File: config.mk
export PLATFORM = asap7
export DESIGN_NAME = cdc_hs_src
export DESIGN_NICKNAME = d
export VERILOG_FILES = /design/src/rtl/cdc_hs_pkg.sv /design/src/rtl/cdc_hs_ack_sync.sv /design/src/rtl/cdc_hs_src.sv
export SDC_FILE = /design/constraint.sdc
export NUM_CORES = 1
export LEC_CHECK = 0
export ABC_AREA = 1
export BUFFER_PORTS_ARGS = -buffer_cell BUFx2_ASAP7_75t_R
export CAP_MARGIN = 5
export CORE_MARGIN = 0.5
export CORE_UTILIZATION = 52
export CORNER = TC
export CTS_BUF_LIST = BUFx16f_ASAP7_75t_R
export CTS_CLUSTER_DIAMETER = 15
export DETAILED_ROUTE_END_ITERATION = 10
export PLACE_DENSITY = 0.89
export RECOVER_POWER = 50
export REMOVE_ABC_BUFFERS = 1
export SETUP_SLACK_MARGIN = 30.0
export SYNTH_ARGS = -nofsm -noshare
export SYNTH_HDL_FRONTEND = slang
export SYNTH_SLANG_ARGS = --single-unit
File: constraint.sdc
# times in ps, capacitances in fF
create_clock -name clk_i -period 220 [get_ports clk_i]
set_input_delay 22 -clock clk_i [delete_from_list [all_inputs] [get_ports clk_i]]
set_output_delay 22 -clock clk_i [all_outputs]
set_load 10 [all_outputs]
File: src/rtl/cdc_hs_pkg.sv
`default_nettype none
// ============================================================================
// Module   : cdc_hs_pkg
// Brief    : Shared types and defaults for the four-phase req/ack CDC pair.
// Revision : 1.0 - initial release
// ============================================================================
package cdc_hs_pkg;

    typedef enum logic [1:0] {
        IDLE = 2'd0,
        REQ  = 2'd1,
        REL  = 2'd2
    } cdc_hs_state_e;

    localparam int CDC_HS_STAGE_DEF   = 2;
    localparam int CDC_HS_TIMEOUT_DEF = 1024;

endpackage
`default_nettype wire

File: src/rtl/cdc_hs_ack_sync.sv
`default_nettype none
// ============================================================================
// Module   : cdc_hs_ack_sync
// Brief    : STAGE-deep flop chain bringing the asynchronous ack into clk_i.
// Revision : 1.0 - initial release
// ============================================================================
module cdc_hs_ack_sync
    import cdc_hs_pkg::*;
#(
    parameter int STAGE = CDC_HS_STAGE_DEF
) (
    input  logic clk_i,
    input  logic rst_i,
    input  logic ack_i,
    output logic ack_s
);

    logic [STAGE-1:0] r_sync;

    always_ff @(posedge clk_i) begin
        if (rst_i) begin
            r_sync <= '0;
        end else begin
            r_sync <= {r_sync[STAGE-2:0], ack_i};
        end
    end

    assign ack_s = r_sync[STAGE-1];

endmodule
`default_nettype wire

File: src/rtl/cdc_hs_src.sv
`default_nettype none
// ============================================================================
// Module   : cdc_hs_src
// Brief    : Source side of a four-phase req/ack word transfer. Define
//            CDC_HS_TIMEOUT_EN to add per-phase timeouts and a sticky err_o.
// Revision : 1.0 - initial release
// ============================================================================
module cdc_hs_src
    import cdc_hs_pkg::*;
#(
    parameter int DATA_WIDTH  = 32,
    parameter int STAGE       = CDC_HS_STAGE_DEF,
    parameter int TIMEOUT_CYC = CDC_HS_TIMEOUT_DEF
) (
    input  logic                  clk_i,
    input  logic                  rst_i,
    input  logic                  valid_i,
    output logic                  ready_o,
    input  logic [DATA_WIDTH-1:0] dat_i,
    output logic                  req_o,
    output logic [DATA_WIDTH-1:0] dat_o,
    input  logic                  ack_i,
    output logic                  busy_o,
    output logic                  err_o
);

    generate
        if (STAGE < 2) begin : g_stage_check
            $error("cdc_hs_src: STAGE must be at least 2");
        end
        if (TIMEOUT_CYC < STAGE + 2) begin : g_timeout_check
            $error("cdc_hs_src: TIMEOUT_CYC must be at least STAGE+2");
        end
    endgenerate

    cdc_hs_state_e r_state;
    cdc_hs_state_e w_state_nxt;
    logic          w_ack_s;
    logic          w_accept;
    logic          w_timeout;

    cdc_hs_ack_sync #(
        .STAGE (STAGE)
    ) u_ack_sync (
        .clk_i (clk_i),
        .rst_i (rst_i),
        .ack_i (ack_i),
        .ack_s (w_ack_s)
    );

    // A stale ack still high in IDLE blocks new words until the destination releases it.
    assign w_accept = (r_state == IDLE) && valid_i && !w_ack_s;

`ifdef CDC_HS_TIMEOUT_EN
    localparam int              c_CNT_W    = $clog2(TIMEOUT_CYC + 1);
    localparam logic [c_CNT_W-1:0] c_CNT_LAST = c_CNT_W'(TIMEOUT_CYC - 1);

    logic [c_CNT_W-1:0] r_cnt;
    logic               r_err;

    // Timeout only counts as an error if the phase's awaited ack level never arrived.
    assign w_timeout = (r_state != IDLE) && (r_cnt == c_CNT_LAST) &&
                       (w_ack_s == (r_state == REL));

    always_ff @(posedge clk_i) begin
        if (rst_i) begin
            r_cnt <= '0;
            r_err <= 1'b0;
        end else begin
            if (w_state_nxt != r_state) begin
                r_cnt <= '0;
            end else if (r_state != IDLE) begin
                r_cnt <= r_cnt + 1'b1;
            end
            if (w_accept) begin
                r_err <= 1'b0;
            end else if (w_timeout) begin
                r_err <= 1'b1;
            end
        end
    end

    assign err_o = r_err;
`else
    assign w_timeout = 1'b0;
    assign err_o     = 1'b0;
`endif

    always_ff @(posedge clk_i) begin
        if (rst_i) begin
            r_state <= IDLE;
            req_o   <= 1'b0;
            dat_o   <= '0;
        end else begin
            r_state <= w_state_nxt;
            req_o   <= (w_state_nxt == REQ);
            if (w_accept) begin
                dat_o <= dat_i;
            end
        end
    end

    always_comb begin
        w_state_nxt = r_state;
        case (r_state)
            IDLE:    if (w_accept)              w_state_nxt = REQ;
            REQ:     if (w_ack_s || w_timeout)  w_state_nxt = REL;
            REL:     if (!w_ack_s || w_timeout) w_state_nxt = IDLE;
            default:                            w_state_nxt = IDLE;
        endcase
    end

    always_comb begin
        ready_o = (r_state == IDLE) && !w_ack_s;
        busy_o  = (r_state != IDLE);
    end

endmodule
`default_nettype wire
File: asap7_excerpts/config.mk
# Some lines of asap7/config.mk
# A value set with ?= is a default, which the design's own settings replace.
export DONT_USE_CELLS          = *x1p*_ASAP7* *xp*_ASAP7*
export DONT_USE_CELLS          += SDF* ICG*
export PLACE_DENSITY ?= 0.60
export MIN_ROUTING_LAYER       ?= M2
export MIN_CLK_ROUTING_LAYER   ?= M4
export MAX_ROUTING_LAYER       ?= M7
File: asap7_excerpts/tech.lef
# Some lines of asap7/lef/asap7_tech_1x_201209.lef
LAYER M1
  TYPE ROUTING ;
  DIRECTION VERTICAL ;
  PITCH 0.036 ;
  WIDTH 0.018 ;
END M1
LAYER M2
  TYPE ROUTING ;
  DIRECTION HORIZONTAL ;
  WIDTH 0.018 ;
  PITCH 0.045 0.036 ;
END M2
LAYER M3
  TYPE ROUTING ;
  DIRECTION VERTICAL ;
  PITCH 0.036 ;
  WIDTH 0.018 ;
END M3
LAYER M4
  TYPE ROUTING ;
  DIRECTION HORIZONTAL ;
  PITCH 0.048 ;
  WIDTH 0.024 ;
END M4
LAYER M5
  TYPE ROUTING ;
  DIRECTION VERTICAL ;
  PITCH 0.048 ;
  WIDTH 0.024 ;
END M5
LAYER M6
  TYPE ROUTING ;
  DIRECTION HORIZONTAL ;
  PITCH 0.064 ;
  WIDTH 0.032 ;
END M6
LAYER M7
  TYPE ROUTING ;
  DIRECTION VERTICAL ;
  PITCH 0.064 ;
  WIDTH 0.032 ;
  TYPE ROUTING ;
  DIRECTION VERTICAL ;
END M7
# Some lines of asap7/lef/asap7sc7p5t_28_R_1x_220121a.lef
SITE asap7sc7p5t
  CLASS CORE ;
  SIZE 0.054 BY 0.270 ;
END asap7sc7p5t
File: asap7_excerpts/setRC.tcl
# Some lines of asap7/setRC.tcl
# Resistance in kohm and capacitance in fF, per um of wire. Final timing uses extracted values instead.
set_layer_rc -layer M2 -resistance 4.62311E-02 -capacitance 1.84542E-01
set_layer_rc -layer M3 -resistance 3.63251E-02 -capacitance 1.53955E-01
set_layer_rc -layer M4 -resistance 2.03083E-02 -capacitance 1.89434E-01
set_layer_rc -layer M5 -resistance 1.93005E-02 -capacitance 1.71593E-01
set_layer_rc -layer M6 -resistance 1.18619E-02 -capacitance 1.76146E-01
set_layer_rc -layer M7 -resistance 1.25311E-02 -capacitance 1.47030E-01
set_wire_rc -signal -resistance 3.23151E-02 -capacitance 1.73323E-01
set_wire_rc -clock -resistance 5.13971E-02 -capacitance 1.44549E-01
File: asap7_excerpts/cells.lib
/* Excerpt of the cell library that the flow read, with its values unchanged. It holds, for a
   selection of cell families, the type with the most total area after synthesis of run 1. It also
   covers part of the worst setup path after layout of run 1. Delay tables are given for some arcs
   of that path, cut to the rows and columns near its slews and loads. Further tables are examples,
   with their first few index points only. All files have the units and conditions of the first.
   Other cells, attributes and tables are omitted. */
/* asap7/lib/NLDM/asap7sc7p5t_AO_RVT_TT_nldm_211120.lib.gz */
library (asap7sc7p5t_AO_RVT_TT_nldm_211120) {
  delay_model : table_lookup;
  capacitive_load_unit (1,ff);
  leakage_power_unit : "1pW";
  time_unit : "1ps";
  voltage_unit : "1V";
  nom_temperature : 25;
  nom_voltage : 0.7;
  operating_conditions (PVT_0P7V_25C) {
    process : 1;
    temperature : 25;
    voltage : 0.7;
  }
  cell (AOI21x1_ASAP7_75t_R) {
    area : 0.11664;
    leakage_power () {
      value : 126.959;
    }
    pin (Y) {
      direction : output;
      function : "(!A1 * !B) + (!A2 * !B)";
    }
    pin (A1) {
      direction : input;
      capacitance : 1.11252;
      rise_capacitance : 1.09883;
      fall_capacitance : 1.11252;
    }
    pin (A2) {
      direction : input;
      capacitance : 0.963289;
      rise_capacitance : 0.963289;
      fall_capacitance : 0.962465;
    }
    pin (B) {
      direction : input;
      capacitance : 1.13437;
      rise_capacitance : 1.13437;
      fall_capacitance : 1.1324;
    }
  }
}
/* asap7/lib/NLDM/asap7sc7p5t_INVBUF_RVT_TT_nldm_220122.lib.gz */
library (asap7sc7p5t_INVBUF_RVT_TT_nldm_211120) {
  lu_table_template (delay_template_7x7_x1) {
    variable_1 : input_net_transition;
    variable_2 : total_output_net_capacitance;
  }
  cell (BUFx6f_ASAP7_75t_R) {
    area : 0.1458;
    pin (Y) {
      direction : output;
      function : "A";
      timing () {
        related_pin : "A";
        timing_sense : positive_unate;
        timing_type : combinational;
        cell_fall (delay_template_7x7_x1) {
          index_1 ("20, 40, 80");
          index_2 ("5.76, 11.52");
          values ( \
            "23.4789, 27.2467", \
            "29.6023, 33.501", \
            "38.1133, 42.1747" \
          );
        }
      }
    }
    pin (A) {
      direction : input;
      capacitance : 1.20287;
      rise_capacitance : 1.20169;
      fall_capacitance : 1.20287;
    }
  }
}
/* asap7/lib/NLDM/asap7sc7p5t_OA_RVT_TT_nldm_211120.lib.gz */
library (asap7sc7p5t_OA_RVT_TT_nldm_211120) {
  cell (OAI21x1_ASAP7_75t_R) {
    area : 0.11664;
    leakage_power () {
      value : 140.085;
    }
    pin (Y) {
      direction : output;
      function : "(!A1 * !A2) + (!B)";
    }
    pin (A1) {
      direction : input;
      capacitance : 1.1124;
      rise_capacitance : 1.1124;
      fall_capacitance : 1.09705;
    }
    pin (A2) {
      direction : input;
      capacitance : 0.952497;
      rise_capacitance : 0.952497;
      fall_capacitance : 0.952422;
    }
    pin (B) {
      direction : input;
      capacitance : 1.25069;
      rise_capacitance : 1.24855;
      fall_capacitance : 1.25069;
    }
  }
}
/* asap7/lib/NLDM/asap7sc7p5t_SEQ_RVT_TT_nldm_220123.lib */
library (asap7sc7p5t_SEQ_RVT_TT_nldm_220123) {
  lu_table_template (delay_template_7x7) {
    variable_1 : input_net_transition;
    variable_2 : total_output_net_capacitance;
  }
  power_lut_template (passive_power_template_7x1) {
    variable_1 : input_transition_time;
  }
  cell (DFFHQNx1_ASAP7_75t_R) {
    area : 0.2916;
    leakage_power () {
      value : 229.737;
    }
    pin (QN) {
      direction : output;
      function : "IQN";
      timing () {
        related_pin : "CLK";
        timing_sense : non_unate;
        timing_type : rising_edge;
        cell_fall (delay_template_7x7) {
          index_1 ("5, 10, 20");
          index_2 ("1.44, 2.88");
          values ( \
            "50.6291, 58.9449", \
            "52.3665, 60.6831", \
            "55.6394, 63.9543" \
          );
        }
      }
    }
    pin (CLK) {
      direction : input;
      capacitance : 0.474736;
      rise_capacitance : 0.474467;
      fall_capacitance : 0.474736;
      internal_power () {
        when : "(!D * !QN)";
        fall_power (passive_power_template_7x1) {
          index_1 ("5, 10, 20");
          values ( \
            "0.573837, 0.570405, 0.564506" \
          );
        }
      }
    }
    pin (D) {
      direction : input;
      capacitance : 0.558822;
      rise_capacitance : 0.558822;
      fall_capacitance : 0.555706;
    }
    ff (IQN,IQNN) {
      clocked_on : "CLK";
      next_state : "!D";
    }
  }
}
/* asap7/lib/NLDM/asap7sc7p5t_SIMPLE_RVT_TT_nldm_211120.lib.gz */
library (asap7sc7p5t_SIMPLE_RVT_TT_nldm_211120) {
  lu_table_template (delay_template_7x7_x1) {
    variable_1 : input_net_transition;
    variable_2 : total_output_net_capacitance;
  }
  cell (NAND2x2_ASAP7_75t_R) {
    area : 0.1458;
    pin (Y) {
      direction : output;
      function : "(!A) + (!B)";
      timing () {
        related_pin : "A";
        timing_sense : negative_unate;
        timing_type : combinational;
        cell_rise (delay_template_7x7_x1) {
          index_1 ("20, 40, 80");
          index_2 ("1.44, 2.88, 5.76");
          values ( \
            "15.6461, 18.69, 24.5359", \
            "21.1904, 25.2834, 32.0861", \
            "28.903, 34.6813, 43.8463" \
          );
        }
      }
    }
    pin (A) {
      direction : input;
      capacitance : 1.92205;
      rise_capacitance : 1.92205;
      fall_capacitance : 1.84754;
    }
    pin (B) {
      direction : input;
      capacitance : 2.03952;
      rise_capacitance : 2.03814;
      fall_capacitance : 2.03952;
    }
  }
  cell (NAND3x1_ASAP7_75t_R) {
    area : 0.16038;
    leakage_power () {
      value : 116.986;
    }
    pin (Y) {
      direction : output;
      function : "(!A) + (!B) + (!C)";
    }
    pin (A) {
      direction : input;
      capacitance : 1.29358;
      rise_capacitance : 1.29249;
      fall_capacitance : 1.29358;
    }
    pin (B) {
      direction : input;
      capacitance : 1.26033;
      rise_capacitance : 1.26033;
      fall_capacitance : 1.20717;
    }
    pin (C) {
      direction : input;
      capacitance : 1.208;
      rise_capacitance : 1.208;
      fall_capacitance : 1.14982;
    }
  }
  cell (NOR2x2_ASAP7_75t_R) {
    area : 0.1458;
    pin (Y) {
      direction : output;
      function : "(!A * !B)";
      timing () {
        related_pin : "B";
        timing_sense : negative_unate;
        timing_type : combinational;
        cell_fall (delay_template_7x7_x1) {
          index_1 ("20, 40");
          index_2 ("2.88, 5.76, 11.52");
          values ( \
            "14.945, 20.0166, 29.4381", \
            "19.7415, 26.3428, 36.6075" \
          );
        }
      }
    }
    pin (A) {
      direction : input;
      capacitance : 1.93079;
      rise_capacitance : 1.86264;
      fall_capacitance : 1.93079;
    }
    pin (B) {
      direction : input;
      capacitance : 2.05083;
      rise_capacitance : 2.05083;
      fall_capacitance : 2.04352;
    }
  }
}
Yosys cells after proc, flatten, opt, wreduce, memory -nomap -nowiden:

Index checks and enable logic that the tools add are counted.

* eq/ne operators: 3
* multiplexer cells: 4
* reductions and logical operators: 6

Operator list (count)
* 2-to-1 mux 2 bit: 3
* case mux 2 bit (3 select lines): 1
* == test 2 x 1 -> 1 bit (second input constant): 2
* logical AND 1 bit: 3
* == test 2 bit (second input constant): 1
* zero test 2 bit: 1
* nonzero test 2 bit: 1
* zero test 1 bit: 1

* flip-flop bits (word level): 37
* input port bits: 36
* output and inout bits: 36
* logic and storage cells: 17

Longest topological paths before layout:

Gate-level depths: netlist of run 1.

* depth after elaboration: 6
* mapped depth: 5
* depth with buffers taken out: 4

Modules after synthesis:

From an unflattened synthesis of run 1, not the netlist that was laid out.

* cells, all modules: 198
* area, all modules: 28.329 um^2

By module, submodules not included
* cdc_hs_src: times used 1, cells each 192, area an instance 27.352 um^2, sequential area each 9.914 um^2
* cdc_hs_ack_sync: times used 1, cells each 6, area an instance 0.977 um^2, sequential area each 0.583 um^2

Least setup slack after synthesis of run 1:

OpenSTA, ideal clock, no wires.

* path type: register -> register
* from: register r_state[0]
* to: register dat_o[10]
* library setup time: 20.7 ps
* arrival time: 202.4 ps
* required time: 199.3 ps
* slack: -3.1 ps
* cell stages (with the launch flop): 6
* path buffers: 1
* clock period less this slack: 223.1 ps
* cell sequence: DFFHQNx1 > NAND2x2 > NOR2x2 > BUFx12f > NAND3x1 > AOI21x1

* word-level cells in the longest chain between the ends: 3

Ends and longest elaborated chain
* start: declaration: line cdc_hs_src.sv:36 `cdc_hs_state_e r_state;`
* start signal: assignment: line cdc_hs_src.sv:95 `r_state <= w_state_nxt;`
* zero test 2 bit: line cdc_hs_src.sv:52 `assign w_accept = (r_state == IDLE) && valid_i && !w_ack_s;`
* logical AND 1 bit (2 in a row): line cdc_hs_src.sv:52
* end signal: assignment: line cdc_hs_src.sv:98 `dat_o <= dat_i;`
* end: declaration: line cdc_hs_src.sv:21 `output logic [DATA_WIDTH-1:0] dat_o,`

No other way between the ends.
A chain may end at the register's enable or synchronous reset.

Worst setup path after layout of run 1:

* from: register r_state[0]
* to: output ready_o

* word-level cells in the longest chain between the ends: 2

Ends and longest elaborated chain
* zero test 2 bit: line cdc_hs_src.sv:114 `ready_o = (r_state == IDLE) && !w_ack_s;`
* logical AND 1 bit: line cdc_hs_src.sv:114
* end: declaration: line cdc_hs_src.sv:18 `output logic ready_o,`

No other way between the ends.

Use of the excerpt's cells after synthesis of run 1:

Instances and area
* DFFHQNx1: count 36, total area 10.498 um^2
* NAND3x1: count 33, total area 5.293 um^2
* AOI21x1: count 32, total area 3.732 um^2
* OAI21x1: count 32, total area 3.732 um^2
* BUFx6f: count 1, total area 0.146 um^2
* NAND2x2: count 1, total area 0.146 um^2
* NOR2x2: count 1, total area 0.146 um^2
* other types (12): count 60, total area 5.118 um^2
* all cells: count 196, total area 28.810 um^2

Cell delays on the worst setup path of the routed design of run 1:

Loads are pin plus wire capacitance. Wire resistance can move a delay away from a plain table lookup.

* path type: register -> output
* launch clock arrival: 38.8 ps

Arcs
* DFFHQNx1: arc CLK to QN, edge in and out rise to fall, wire delay to the input 0.0 ps, input transition 9.9 ps, fanout 2, load 2.68 fF, arc delay 59.4 ps, arrival at the output 98.3 ps
* NAND2x2: arc A to Y, edge in and out fall to rise, wire delay to the input 0.2 ps, input transition 34.0 ps, fanout 3, load 3.68 fF, arc delay 25.0 ps, arrival at the output 123.4 ps
* NOR2x2: arc B to Y, edge in and out rise to fall, wire delay to the input 0.4 ps, input transition 27.8 ps, fanout 3, load 3.98 fF, arc delay 18.8 ps, arrival at the output 142.6 ps
* BUFx6f: arc A to Y, edge in and out fall to fall, wire delay to the input 0.5 ps, input transition 21.3 ps, fanout 1, load 10.82 fF, arc delay 25.9 ps, arrival at the output 169.0 ps

* arrival time: 171.3 ps
* required time: 198.0 ps
* slack: 26.7 ps

==> impl_results.md, run 1 <==
* Post-synthesis simple-gate area fraction at 20.6%
* PortBufs at 70
* CTS Sinks at 36
* Root buffer cell: BUFx16f
* FF-to-FF End: dat_o[20]$_SDFFE_PP0P_
* Final period util at 87.8%
* Worst slew pin tran at 89.6 ps
* Clock tree buffer depth at 2
* Core Footprint at between 50 and 60 um2
* NumNets Final at slightly above 300
* GR Util M4 at about 3.4%
* Area leader, netlist: DFFHQNx1
* Final min period at 193 ps
* Starting Density at 53.4%
* Remaining DRCs at 0
* Hold path depth at 2
* Status: finished clean
* Critical path class: register to output pin
* Die area at 71.3 um2
* First DRT Iteration DRCs at 17
* Synth unique cells at 19
* Synth async-reset ratio at 0%
* First-pass iteration count of the detailed router at 2
* Post-Synthesis Cells at slightly below 200
* Post-synthesis xor/xnor area fraction at 0%
* RR Startpoint: r_state[0]$_SDFF_PP0_
* Compound-Gate Fraction of Synth Area at a little over a quarter
* Worst skew pair latency at between 30 and 40 ps
* Netlist Area Pre-Place at 28.8 um2
* Util after Layout at 67.2%
* Setup violators final at 0
* Via density at 5.97
* DR WL M3 at approximately 230 um
* HP Start: ack_i
* IO Pins at 72
* Cell area power density at 16900 nW/um2
* Die extent in y at 8.44 um
* Arrival time worst endpoint at 171 ps
* M3 Resource Use GR at 18.4%
* Num rows at 27
* CTS tree: done
* Clk pin slew, worst setup/hold paths at slightly above 10 ps
* Slew headroom at around 72%
* LEAKAGE at 30.7 nW
* Post-route ant nets at 0
* Synth Flop Type: DFFHQNx1
* Hpwl dp at 340 um
* WHS Endpoint: u_ack_sync.r_sync[0]$_SDFF_PP0_
* Final WL at 483 um
* GRT overflow at 0
* Number of synthesized register bits at 36
* H-tree levels at 2
* Routed via count at 1940
* Adder-cell area share of the yosys netlist at 0%
* Post-CTS Hold Buffers at 0
* Maxcap violations at 0
* Syn avg cell area at 0.147 um2
* Most Crowded Layer GR: M3
* Slew Limit Fails at 0
* DRT M2 WL at around 180 um
* Fmax at 5170 MHz
* Synth top cells by count: DFFHQNx1 (36), INVx1 (35), NAND3x1 (33)
* Warnings, synthesis at 1
* TritonCTS Buffers at 5
* VDD IR max at 6.30 mV
* Fin Setup TNS at 0 ps
* Main combinational cell family by area after synthesis: compound AO/OA/AOI/OAI gates
* Worst setup SP type: register
* Placer Congestion at roughly 0.5
* CP endpoint kind: output pin
* WL per Instance at roughly 1.5 um
* HP Class: input pin to register
* Die width at 8.44 um
* Final Hold Fails at 0
* R2R Setup Slk at 31 ps
* Routed wl M4 at 49 um
* Synth-to-Final Area Change at 25.9%
* Cells taking the most area after synthesis: DFFHQNx1 (36%), NAND3x1 (18%), AOI21x1 (13%)
* Critical path data required time at around 200 ps
* RSZ-0062 raised after global routing: yes
* Largest net degree at the start of global routing at 34
* Antenna diodes at 0
* Global-route wire length before repair at 774 um
* Worst hold slack at 3.83 ps
* Global Route Usage Sum at 8.81%
* M2 Usage GRT at 18.1%
* Share of the synthesized area in the top cell type at 36.4%
* Layout cell share with drive strength beyond 1 at approximately 38%
* CP Max Fanout at 3
* Fin Clk Skew at roughly 1.8 ps
* R2R depth at 5
* Vias in the first global route at roughly 1900
* Cell with the most instances after synthesis: DFFHQNx1
* Register area share after synthesis at 36.4%
==> layout by cell type (no fill, tap or decap) <==
master	n
NOR2x1	1
OA21x2	2
AND3x1	2
AOI21x1	32
AND2x2	1
INVx2	6
TIELOx1	1
DFFHQNx1	36
INVx1	33
OAI21x1	32
BUFx3	6
NAND3x1	32
BUFx16f	5
BUFx6f	10
BUFx2	69
NAND2x2	1
NAND3x2	1
NOR2x2	1
==> how the worst max path moves through the flow <==
| stage | from | to | depth (start not counted) |
|---|---|---|---|
| final | r_state[0]$_SDFF_PP0_ | ready_o | 3 |
| after detailed placement | r_state[0]$_SDFF_PP0_ | dat_o[10]$_SDFFE_PP0P_ | 5 |
| after global routing | r_state[0]$_SDFF_PP0_ | dat_o[16]$_SDFFE_PP0P_ | 5 |
| after floorplan | r_state[1]$_SDFF_PP0_ | dat_o[0]$_SDFFE_PP0P_ | 4 |
| after global placement | r_state[0]$_SDFF_PP0_ | dat_o[7]$_SDFFE_PP0P_ | 5 |
| after CTS | r_state[0]$_SDFF_PP0_ | ready_o | 3 |
==> routing by layer <==
layer  vias up  share of wire (%)
M5           0                4.8
M4          41                 10
M2         994                 36
M6           0                  0
M1         780                  -
M3         125                 48
M7           -                  0
==> cell type report <==
cell class,instances,area [um2]
clock buffer,5,1.60
clock inverter,3,0.175
fill,291,17.7
inverter,36,1.62
multi-input combinational,105,13.7
sequential,36,10.5
tap,54,1.57
tie,1,0.0437
timing repair buffer,85,7.01
==> stage by stage <==
| step | std cells | total power [mW] | cell area, um2 | setup slack (ps) |
|---|---|---|---|---|
| 2_1_floorplan | 178 | 0.320 | 25.7 | -64.5 |
| 3_3_place_gp | 311 | 0.368 | 33.5 | 32.7 |
| 3_5_place_dp | 311 | 0.369 | 33.5 | 28.3 |
| 4_1_cts | 321 | 0.611 | 35.6 | 28.5 |
| 5_1_grt | 325 | 0.627 | 36.3 | 23.8 |
| 6_report | 325 | 0.614 | 36.3 | 26.7 |
==> power breakdown <==
| part | switching, mW | leakage, nW | internal (mW) |
|---|---|---|---|
| Sequential | 0.00364 | 8.05 | 0.211 |
| Clock | 0.0823 | 2.71 | 0.160 |
| Combinational | 0.110 | 19.9 | 0.0472 |
==> logic make-up (layout without fill, tap and decap cells) <==
kind of cell           after synthesis  after routing
DFF                                 36             36
AOI/OAI and AO/OA                   66             66
and+or+nand+nor                     39             39
buffers and inverters               54            129
other                                1              1
==> critical path, stage by stage (launching register included) <==
cell      delay (ps)
DFFHQNx1          59
NAND2x2           25
NOR2x2            19
BUFx6f            26
==> registers in the layout, indices dropped and copies added (netlist names) <==
name / count
dat_o: 32
r_state: 2
u_ack_sync.r_sync: 2
==> what timing repair did <==
item | in CTS | in global routing
endpoints found under the hold margin | 0 | 0
setup endpoints to repair | 31 | 35
setup buffers | 2 | 2
pin swaps | 1 | 2
resized for setup | 7 | 7
cloned | 0 | 2
Power figures use the tool's default switching activity.
==> inputs of run 2 (changes only) <==
Settings changed: CAP_MARGIN 5 to not set, GPL_ROUTABILITY_DRIVEN set to 0, PLACE_DENSITY 0.89 to 0.9, SYNTH_HIERARCHICAL set to 1, SYNTH_MINIMUM_KEEP_SIZE set to 0.
==> run 2 against run 1 <==
  * Worst hold slack improved by 0.96 ps
  * Total power shrank 1.2%
  * Worst setup slack worse by 6.0 ps
  * Synthesized cell count increased by 1.0%
  * Cell count stayed put
  * Critical path type unchanged
==> impl_results.md, run 2 <==
* Status: finished clean
* Slew Limit Fails at 0 (unchanged)
* Die width at 8.38 um (-0.75%)
* Worst slew pin tran at 92.1 ps (+2.55 ps)
* Worst setup SP type: register
* Warnings, synthesis at 33 (+32)
* Register area share after synthesis at 37.1% (+0.62 points)
* Cells taking the most area after synthesis: DFFHQNx1 (37%), NAND3x1 (19%), AOI21x1 (13%)
* HP Class: input pin to register
* Worst-path cell chain: NAND2x2, NOR2x2, BUFx6f
* Die area at 70.2 um2 (-1.5%)
* Largest net degree at the start of global routing at 34 (unchanged)
* Synth-to-Final Area Change at 27.7%
* TritonCTS Buffers at 5 (unchanged)
* Remaining DRCs at 0 (unchanged)
* CTS Sinks at 36 (unchanged)
* RSZ-0062 raised after global routing: yes
* Core Footprint at 53.1 um2 (-1.5%)
* Num rows at 27 (unchanged)
* Synth top cells by count: DFFHQNx1 (36), INVx1 (36), NAND3x1 (33)
* Cell area power density at 16800 nW/um2 (-1.0%)
* Final std cells w/o fill at 325 (unchanged)
* Post-Synthesis Cells at 198 (+1.0%)
* Fillers at 273 (-6.2%)
* Hpwl dp at 329 um (-3.4%)
* IO Pins at 72 (unchanged)
* Maxcap violations at 0 (unchanged)
* LEAKAGE at 30.2 nW (-1.6%)
* Placed Cells at 313 (+0.64%)
* Antenna diodes at 0 (unchanged)
* Slowest-stage cell, CP: DFFHQNx1
* H-tree levels at 2 (unchanged)
* Netlist Area Pre-Place at 28.3 um2 (-1.7%)
* Fin Clk Skew at 1.74 ps (-0.0937 ps)
* Total power at 606 uW (-1.2%)
* DRT M2 WL at 166 um (-5.7%)
* Post-route ant nets at 0 (unchanged)
* Critical path data required time at 198 ps (about the same)
* Area leader, netlist: DFFHQNx1
* Fmax at 5020 MHz (-3.0%)
* Share of the synthesized area in the top cell type at 37.1% (+0.62 points)
* GRT overflow at 0 (unchanged)
* Clk pin slew, worst setup/hold paths at 10 ps (about the same)
* Global Route Usage Sum at 8.76% (-0.045 points)
* Critical path's top delay family: flip-flops
* Root buffer cell: BUFx16f
* Largest stage delay, worst path at 65 ps (+6 ps)
* First-pass iteration count of the detailed router at 2 (unchanged)
* Vias in the first global route at 1882 (-3.4%)
* Slew headroom at 71.2% (-0.80 points)
* First DRT Iteration DRCs at 11 (-6)
* DR WL M3 at 219 um (-6.4%)
* Dpl cell area at 33.6 um2 (+0.30%)
* CP Max Fanout at 4 (+1)
* Layout cell share with drive strength beyond 1 at 36.9% (-0.74 points)
* Seq. cell area at 10.5 um2 (unchanged)
* Levels on crit path at 3 (unchanged)
* Synth unique cells at 18 (-1)
* Max reg flops at 32 (unchanged)
* Routed via count at 1922 (-0.93%)
* Area of the multi-input gates at 13.9 um2 (+0.85%)
* Most frequent cells in the layout: BUFx2 (71), INVx1 (36), DFFHQNx1 (36)
* R2R depth at 5 (unchanged)
* Biggest regs: dat_o x32, r_state x2, u_ack_sync/r_sync x2
* Routed wl M4 at 55 um (+12%)
* Synth async-reset ratio at 0% (unchanged)
* Final period util at 90.6% (+2.7 points)
* Final min period at 199 ps (+6.01 ps)
* Clock tree buffer depth at 2 (unchanged)
* Commonest non-fill, non-tap cell in the layout: BUFx2
* VDD IR max at 5.38 mV (-15%)
* Worst skew pair latency at 39 ps (about the same)
* Arrival time worst endpoint at 177 ps (+6 ps)
* Final WL at 463 um (-4.1%)
* NumNets Final at 307 (+0.33%)
* Die extent in y at 8.38 um (-0.75%)
* Hold path depth at 2 (unchanged)
* Final Hold Fails at 0 (unchanged)
* PortBufs at 70 (unchanged)
* Starting Density at 53.3% (-0.11 points)
* Syn avg cell area at 0.143 um2 (-2.7%)
* WL per Instance at 1.42 um (-4.1%)
* Setup violators final at 0 (unchanged)
* Via density at 5.91 (-0.93%)
* Synth Flop Type: DFFHQNx1
* Number of synthesized register bits at 36 (unchanged)
* Global-route wire length before repair at 762 um (-1.6%)
* Fin area at 36.2 um2 (-0.20%)
* Largest reg by FF count: dat_o
* Critical path class: register to output pin
* CP endpoint kind: output pin
* WP buf/inv at 1 (unchanged)
* CTS tree: done
run 2: cell types whose count changed after synthesis, sizes merged:
cell,change
INV,+2
AND2,-1
NOR2,+1
run 2: final cells by class:
type                       count  share of cell area [%]
clock buffer                   5                    4.43
clock inverter                 2                   0.282
inverter                      38                    4.71
multi-input combinational    105                    38.3
sequential                    36                    29.0
tap                           54                    4.35
tie                            1                   0.121
timing repair buffer          84                    18.8
run 2: final timing paths:
path	end	slack (ps)	from
max	ready_o	21	r_state[0]$_SDFF_PP0_
min	u_ack_sync/r_sync[1]$_SDFF_PP0_	5	rst_i
max reg2reg	dat_o[10]$_SDFFE_PP0P_	21	r_state[0]$_SDFF_PP0_
min reg2reg	u_ack_sync/r_sync[1]$_SDFF_PP0_	55	u_ack_sync/r_sync[0]$_SDFF_PP0_
run 2: cells by family after synthesis:
logic type	synth area share, %
buffers and inverters	14.4
flip-flops	37.1
AND/OR/NAND/NOR	21.4
other	0.154
AO/OA/AOI/OAI	27.1
run 2: repair_timing:
item	in CTS	in global routing
gates cloned	2	0
setup buffers	2	0
endpoints found under the hold margin	0	1
hold buffers	0	1
pin swaps	1	0
resized for setup	10	5
endpoints found under the setup margin	34	35
run 2: stage by stage:
stage                     worst slack [ps]  hold WS (ps)  util (%)  setup TNS (ps)
after global routing                  14.8          4.33      68.1               0
final                                 20.7          4.79      68.1               0
after floorplan                      -63.8          16.5         -           -2068
after detailed placement              22.4          42.3      63.2               0
after CTS                             20.6         0.246      67.7               0
after global placement                25.6          42.0      63.2               0
run 2: report_power, final:
part           internal, mW  leakage (nW)  total [mW]  switching [mW]
clock                 0.159          2.63       0.235          0.0766
combinational        0.0465          19.5       0.156           0.110
sequential            0.211          8.05       0.215         0.00371
total                 0.416          30.2       0.606           0.190
run 2: routing by layer:
layer,GRT usage (%),vias up,part of all wire [%]
M1,-,780,-
M7,0,-,0
M2,18.4,981,36
M4,3.98,35,12
M3,17.3,126,47
M5,3.08,0,4.5
M6,0,0,0
==> inputs of run 3 (changes only) <==
Settings changed: CORE_ASPECT_RATIO set to 2, PLACE_DENSITY 0.9 to 0.82.
==> run 3 against run 2 <==
  * Via count hardly changed
  * Sequential power hardly changed
  * Sequential share of layout area is 0.77 points lower
  * Count of clock-buffer cells in the layout stayed put
  * First-iteration DRC count is 45% higher
  * Register-to-register slack better by 3 ps
  * Worst hold slack better by 5.7 ps
==> impl_results.md, run 3 (same netlist as run 2, synthesis figures left out) <==
* Hpwl dp at 364 um (+11%)
* Biggest regs: dat_o x32, r_state x2, u_ack_sync/r_sync x2
* HP Class: input pin to register
* Util after Layout at 70.6% (+2.5 points)
* Largest reg by FF count: dat_o
* Max reg flops at 32 (unchanged)
* Levels on crit path at 5 (+2)
* Final std cells w/o fill at 351 (+8.0%)
* First DRT Iteration DRCs at 16 (+5)
* Clk pin slew, worst setup/hold paths at 10 ps (about the same)
* Layout cell share with drive strength beyond 1 at 38.2% (+1.3 points)
* GRT overflow at 0 (unchanged)
* Final period util at 88.9% (-1.6 points)
* CP endpoint kind: register
* Comb power frac at 25.9% (about the same)
* NumNets Final at 310 (+0.98%)
* Critical path class: register to register
* First-pass iteration count of the detailed router at 3 (+1)
* Synth-to-Final Area Change at 31.2%
* LEAKAGE at 30.6 nW (+1.5%)
* Critical Path Sink: dat_o[1]$_SDFFE_PP0P_
* Remaining DRCs at 0 (unchanged)
* Switching Fraction at 31.6% (+0.27 points)
* Global-route wire length before repair at 811 um (+6.4%)
* Antenna diodes at 0 (unchanged)
* Root buffer cell: BUFx16f
* Vias in the first global route at 1923 (+2.2%)
* Die extent in y at 11.4 um (+36%)
* Fin area at 37.2 um2 (+2.7%)
* CP Max Fanout at 5 (+1)
* H-tree levels at 2 (unchanged)
* Core Footprint at 52.6 um2 (-0.96%)
* Final min period at 196 ps (-3.59 ps)
* Psw at 194 uW (+2.1%)
* Cell area power density at 16500 nW/um2 (-1.5%)
* Slew headroom at 65.2% (-6.0 points)
* CTS Sinks at 36 (unchanged)
* Dpl cell area at 34.4 um2 (+2.3%)
* RR Startpoint: r_state[1]$_SDFF_PP0_
* Largest net degree at the start of global routing at 33 (-2.9%)
* FF-to-FF End: dat_o[1]$_SDFFE_PP0P_
* Total power at 614 uW (+1.2%)
* Worst-path cell chain: BUFx2, NAND3x2, BUFx3, OAI21x1, AOI21x1
* Routed via count at 1923 (+0.052%)
* Via density at 5.48 (-7.4%)
* CTS tree: done
* RSZ-0062 raised after global routing: yes
* WL per Instance at 1.40 um (-2.0%)
* Fin Clk Skew at 2.39 ps (+0.646 ps)
* Setup violators final at 0 (unchanged)
* Fmax at 5110 MHz (+1.8%)
* Internal power at 420 uW (+0.82%)
* Placed Cells at 335 (+7.0%)
* Worst hold slack at 10.5 ps (+5.70 ps)
* Slew Limit Fails at 0 (unchanged)
* Worst slew pin tran at 111 ps (+19.1 ps)
* Global Route Usage Sum at 8.98% (+0.22 points)
* Most frequent cells in the layout: BUFx2 (73), DFFHQNx1 (36), INVx1 (35)
* Clk pwr share at 39.1% (+0.3 points)
* Final Hold Fails at 0 (unchanged)
* Die area at 71.1 um2 (+1.3%)
* Critical path data required time at 242 ps (+44 ps)
* Critical path's top delay family: buffers and inverters
* IO Pins at 72 (unchanged)
* Post-route ant nets at 0 (unchanged)
* VDD IR max at 10.4 mV (+94%)
* Arrival time worst endpoint at 218 ps (+41 ps)
* Maxcap violations at 0 (unchanged)
* R2R depth at 5 (unchanged)
* Crit. Startpoint: r_state[1]$_SDFF_PP0_
* Slowest-stage cell, CP: DFFHQNx1
* Die width at 6.22 um (-26%)
* Sequential Power Share at 35.0% (-0.4 points)
* Commonest non-fill, non-tap cell in the layout: BUFx2
* R2R Setup Slk at 24 ps (+3 ps)
* Worst skew pair latency at 40 ps (about the same)
* Final WL at 490 um (+5.8%)
* PortBufs at 70 (unchanged)
* WP buf/inv at 2 (+1)
* Clock tree buffer depth at 2 (unchanged)
* Num rows at 38 (+41%)
* Status: finished clean
* TritonCTS Buffers at 5 (unchanged)
* Starting Density at 53.8% (+0.52 points)
* Largest stage delay, worst path at 60 ps (-5 ps)
* Worst setup SP type: register
==> run 3: how the worst min path moves through the flow <==
stage	start	endpoint	slack [ps]	depth (start not counted)
after floorplan	rst_i	u_ack_sync/r_sync[1]$_SDFF_PP0_	17	1
after global placement	rst_i	dat_o[5]$_SDFFE_PP0P_	40	2
after detailed placement	rst_i	dat_o[5]$_SDFFE_PP0P_	41	2
after CTS	dat_i[16]	dat_o[16]$_SDFFE_PP0P_	11	3
after global routing	dat_i[16]	dat_o[16]$_SDFFE_PP0P_	10	3
final	dat_i[16]	dat_o[16]$_SDFFE_PP0P_	10	3
==> run 3: tightest hold or removal path, delay by kind of cell <==
kind	cells	cell delay, ps
AOI/OAI and AO/OA	1	10
buffers and inverters	1	16
and+or+nand+nor	1	14
==> run 3: repair_timing <==
item | in CTS | in global routing
gates resized for setup | 12 | 2
hold buffers | 2 | 0
cloned | 2 | 1
pin swaps | 0 | 2
setup buffers | 2 | 1
hold endpoints to repair | 2 | 0
endpoints found under the setup margin | 34 | 35
==> run 3: area by class of cell <==
| cell class | count | area (um2) |
|---|---|---|
| Clock inverter | 3 | 0.175 |
| Sequential cell | 36 | 10.5 |
| Inverter | 38 | 1.72 |
| Tie cell | 1 | 0.0437 |
| Tap cell | 76 | 2.22 |
| Multi-Input combinational cell | 105 | 13.9 |
| Fill cell | 284 | 15.5 |
| Timing Repair Buffer | 87 | 7.07 |
| Clock buffer | 5 | 1.60 |
==> run 3: power by group through the flow <==
stage	clock network [mW]	registers, mW	logic (mW)
2_1_floorplan	0	0.219	0.102
3_3_place_gp	0	0.219	0.150
3_5_place_dp	0	0.219	0.150
4_1_cts	0.243	0.215	0.158
5_1_grt	0.249	0.215	0.164
6_report	0.240	0.215	0.159
==> run 3: layer usage <==
metal | wire [um] | up-vias | track usage [%]
M1 | - | 787 | -
M2 | 168 | 999 | 19.1
M3 | 251 | 110 | 18.2
M4 | 53 | 27 | 3.55
M5 | 16 | 0 | 3.05
M6 | 0 | 0 | 0
M7 | 0 | - | 0
==> run 3: metrics by stage <==
stage | TNS (ps) | worst slack, ps
6_report | 0 | 24.3
5_1_grt | 0 | 17.4
4_1_cts | 0 | 24.0
3_5_place_dp | 0 | 23.5
3_3_place_gp | 0 | 27.0
2_1_floorplan | -2068 | -63.8
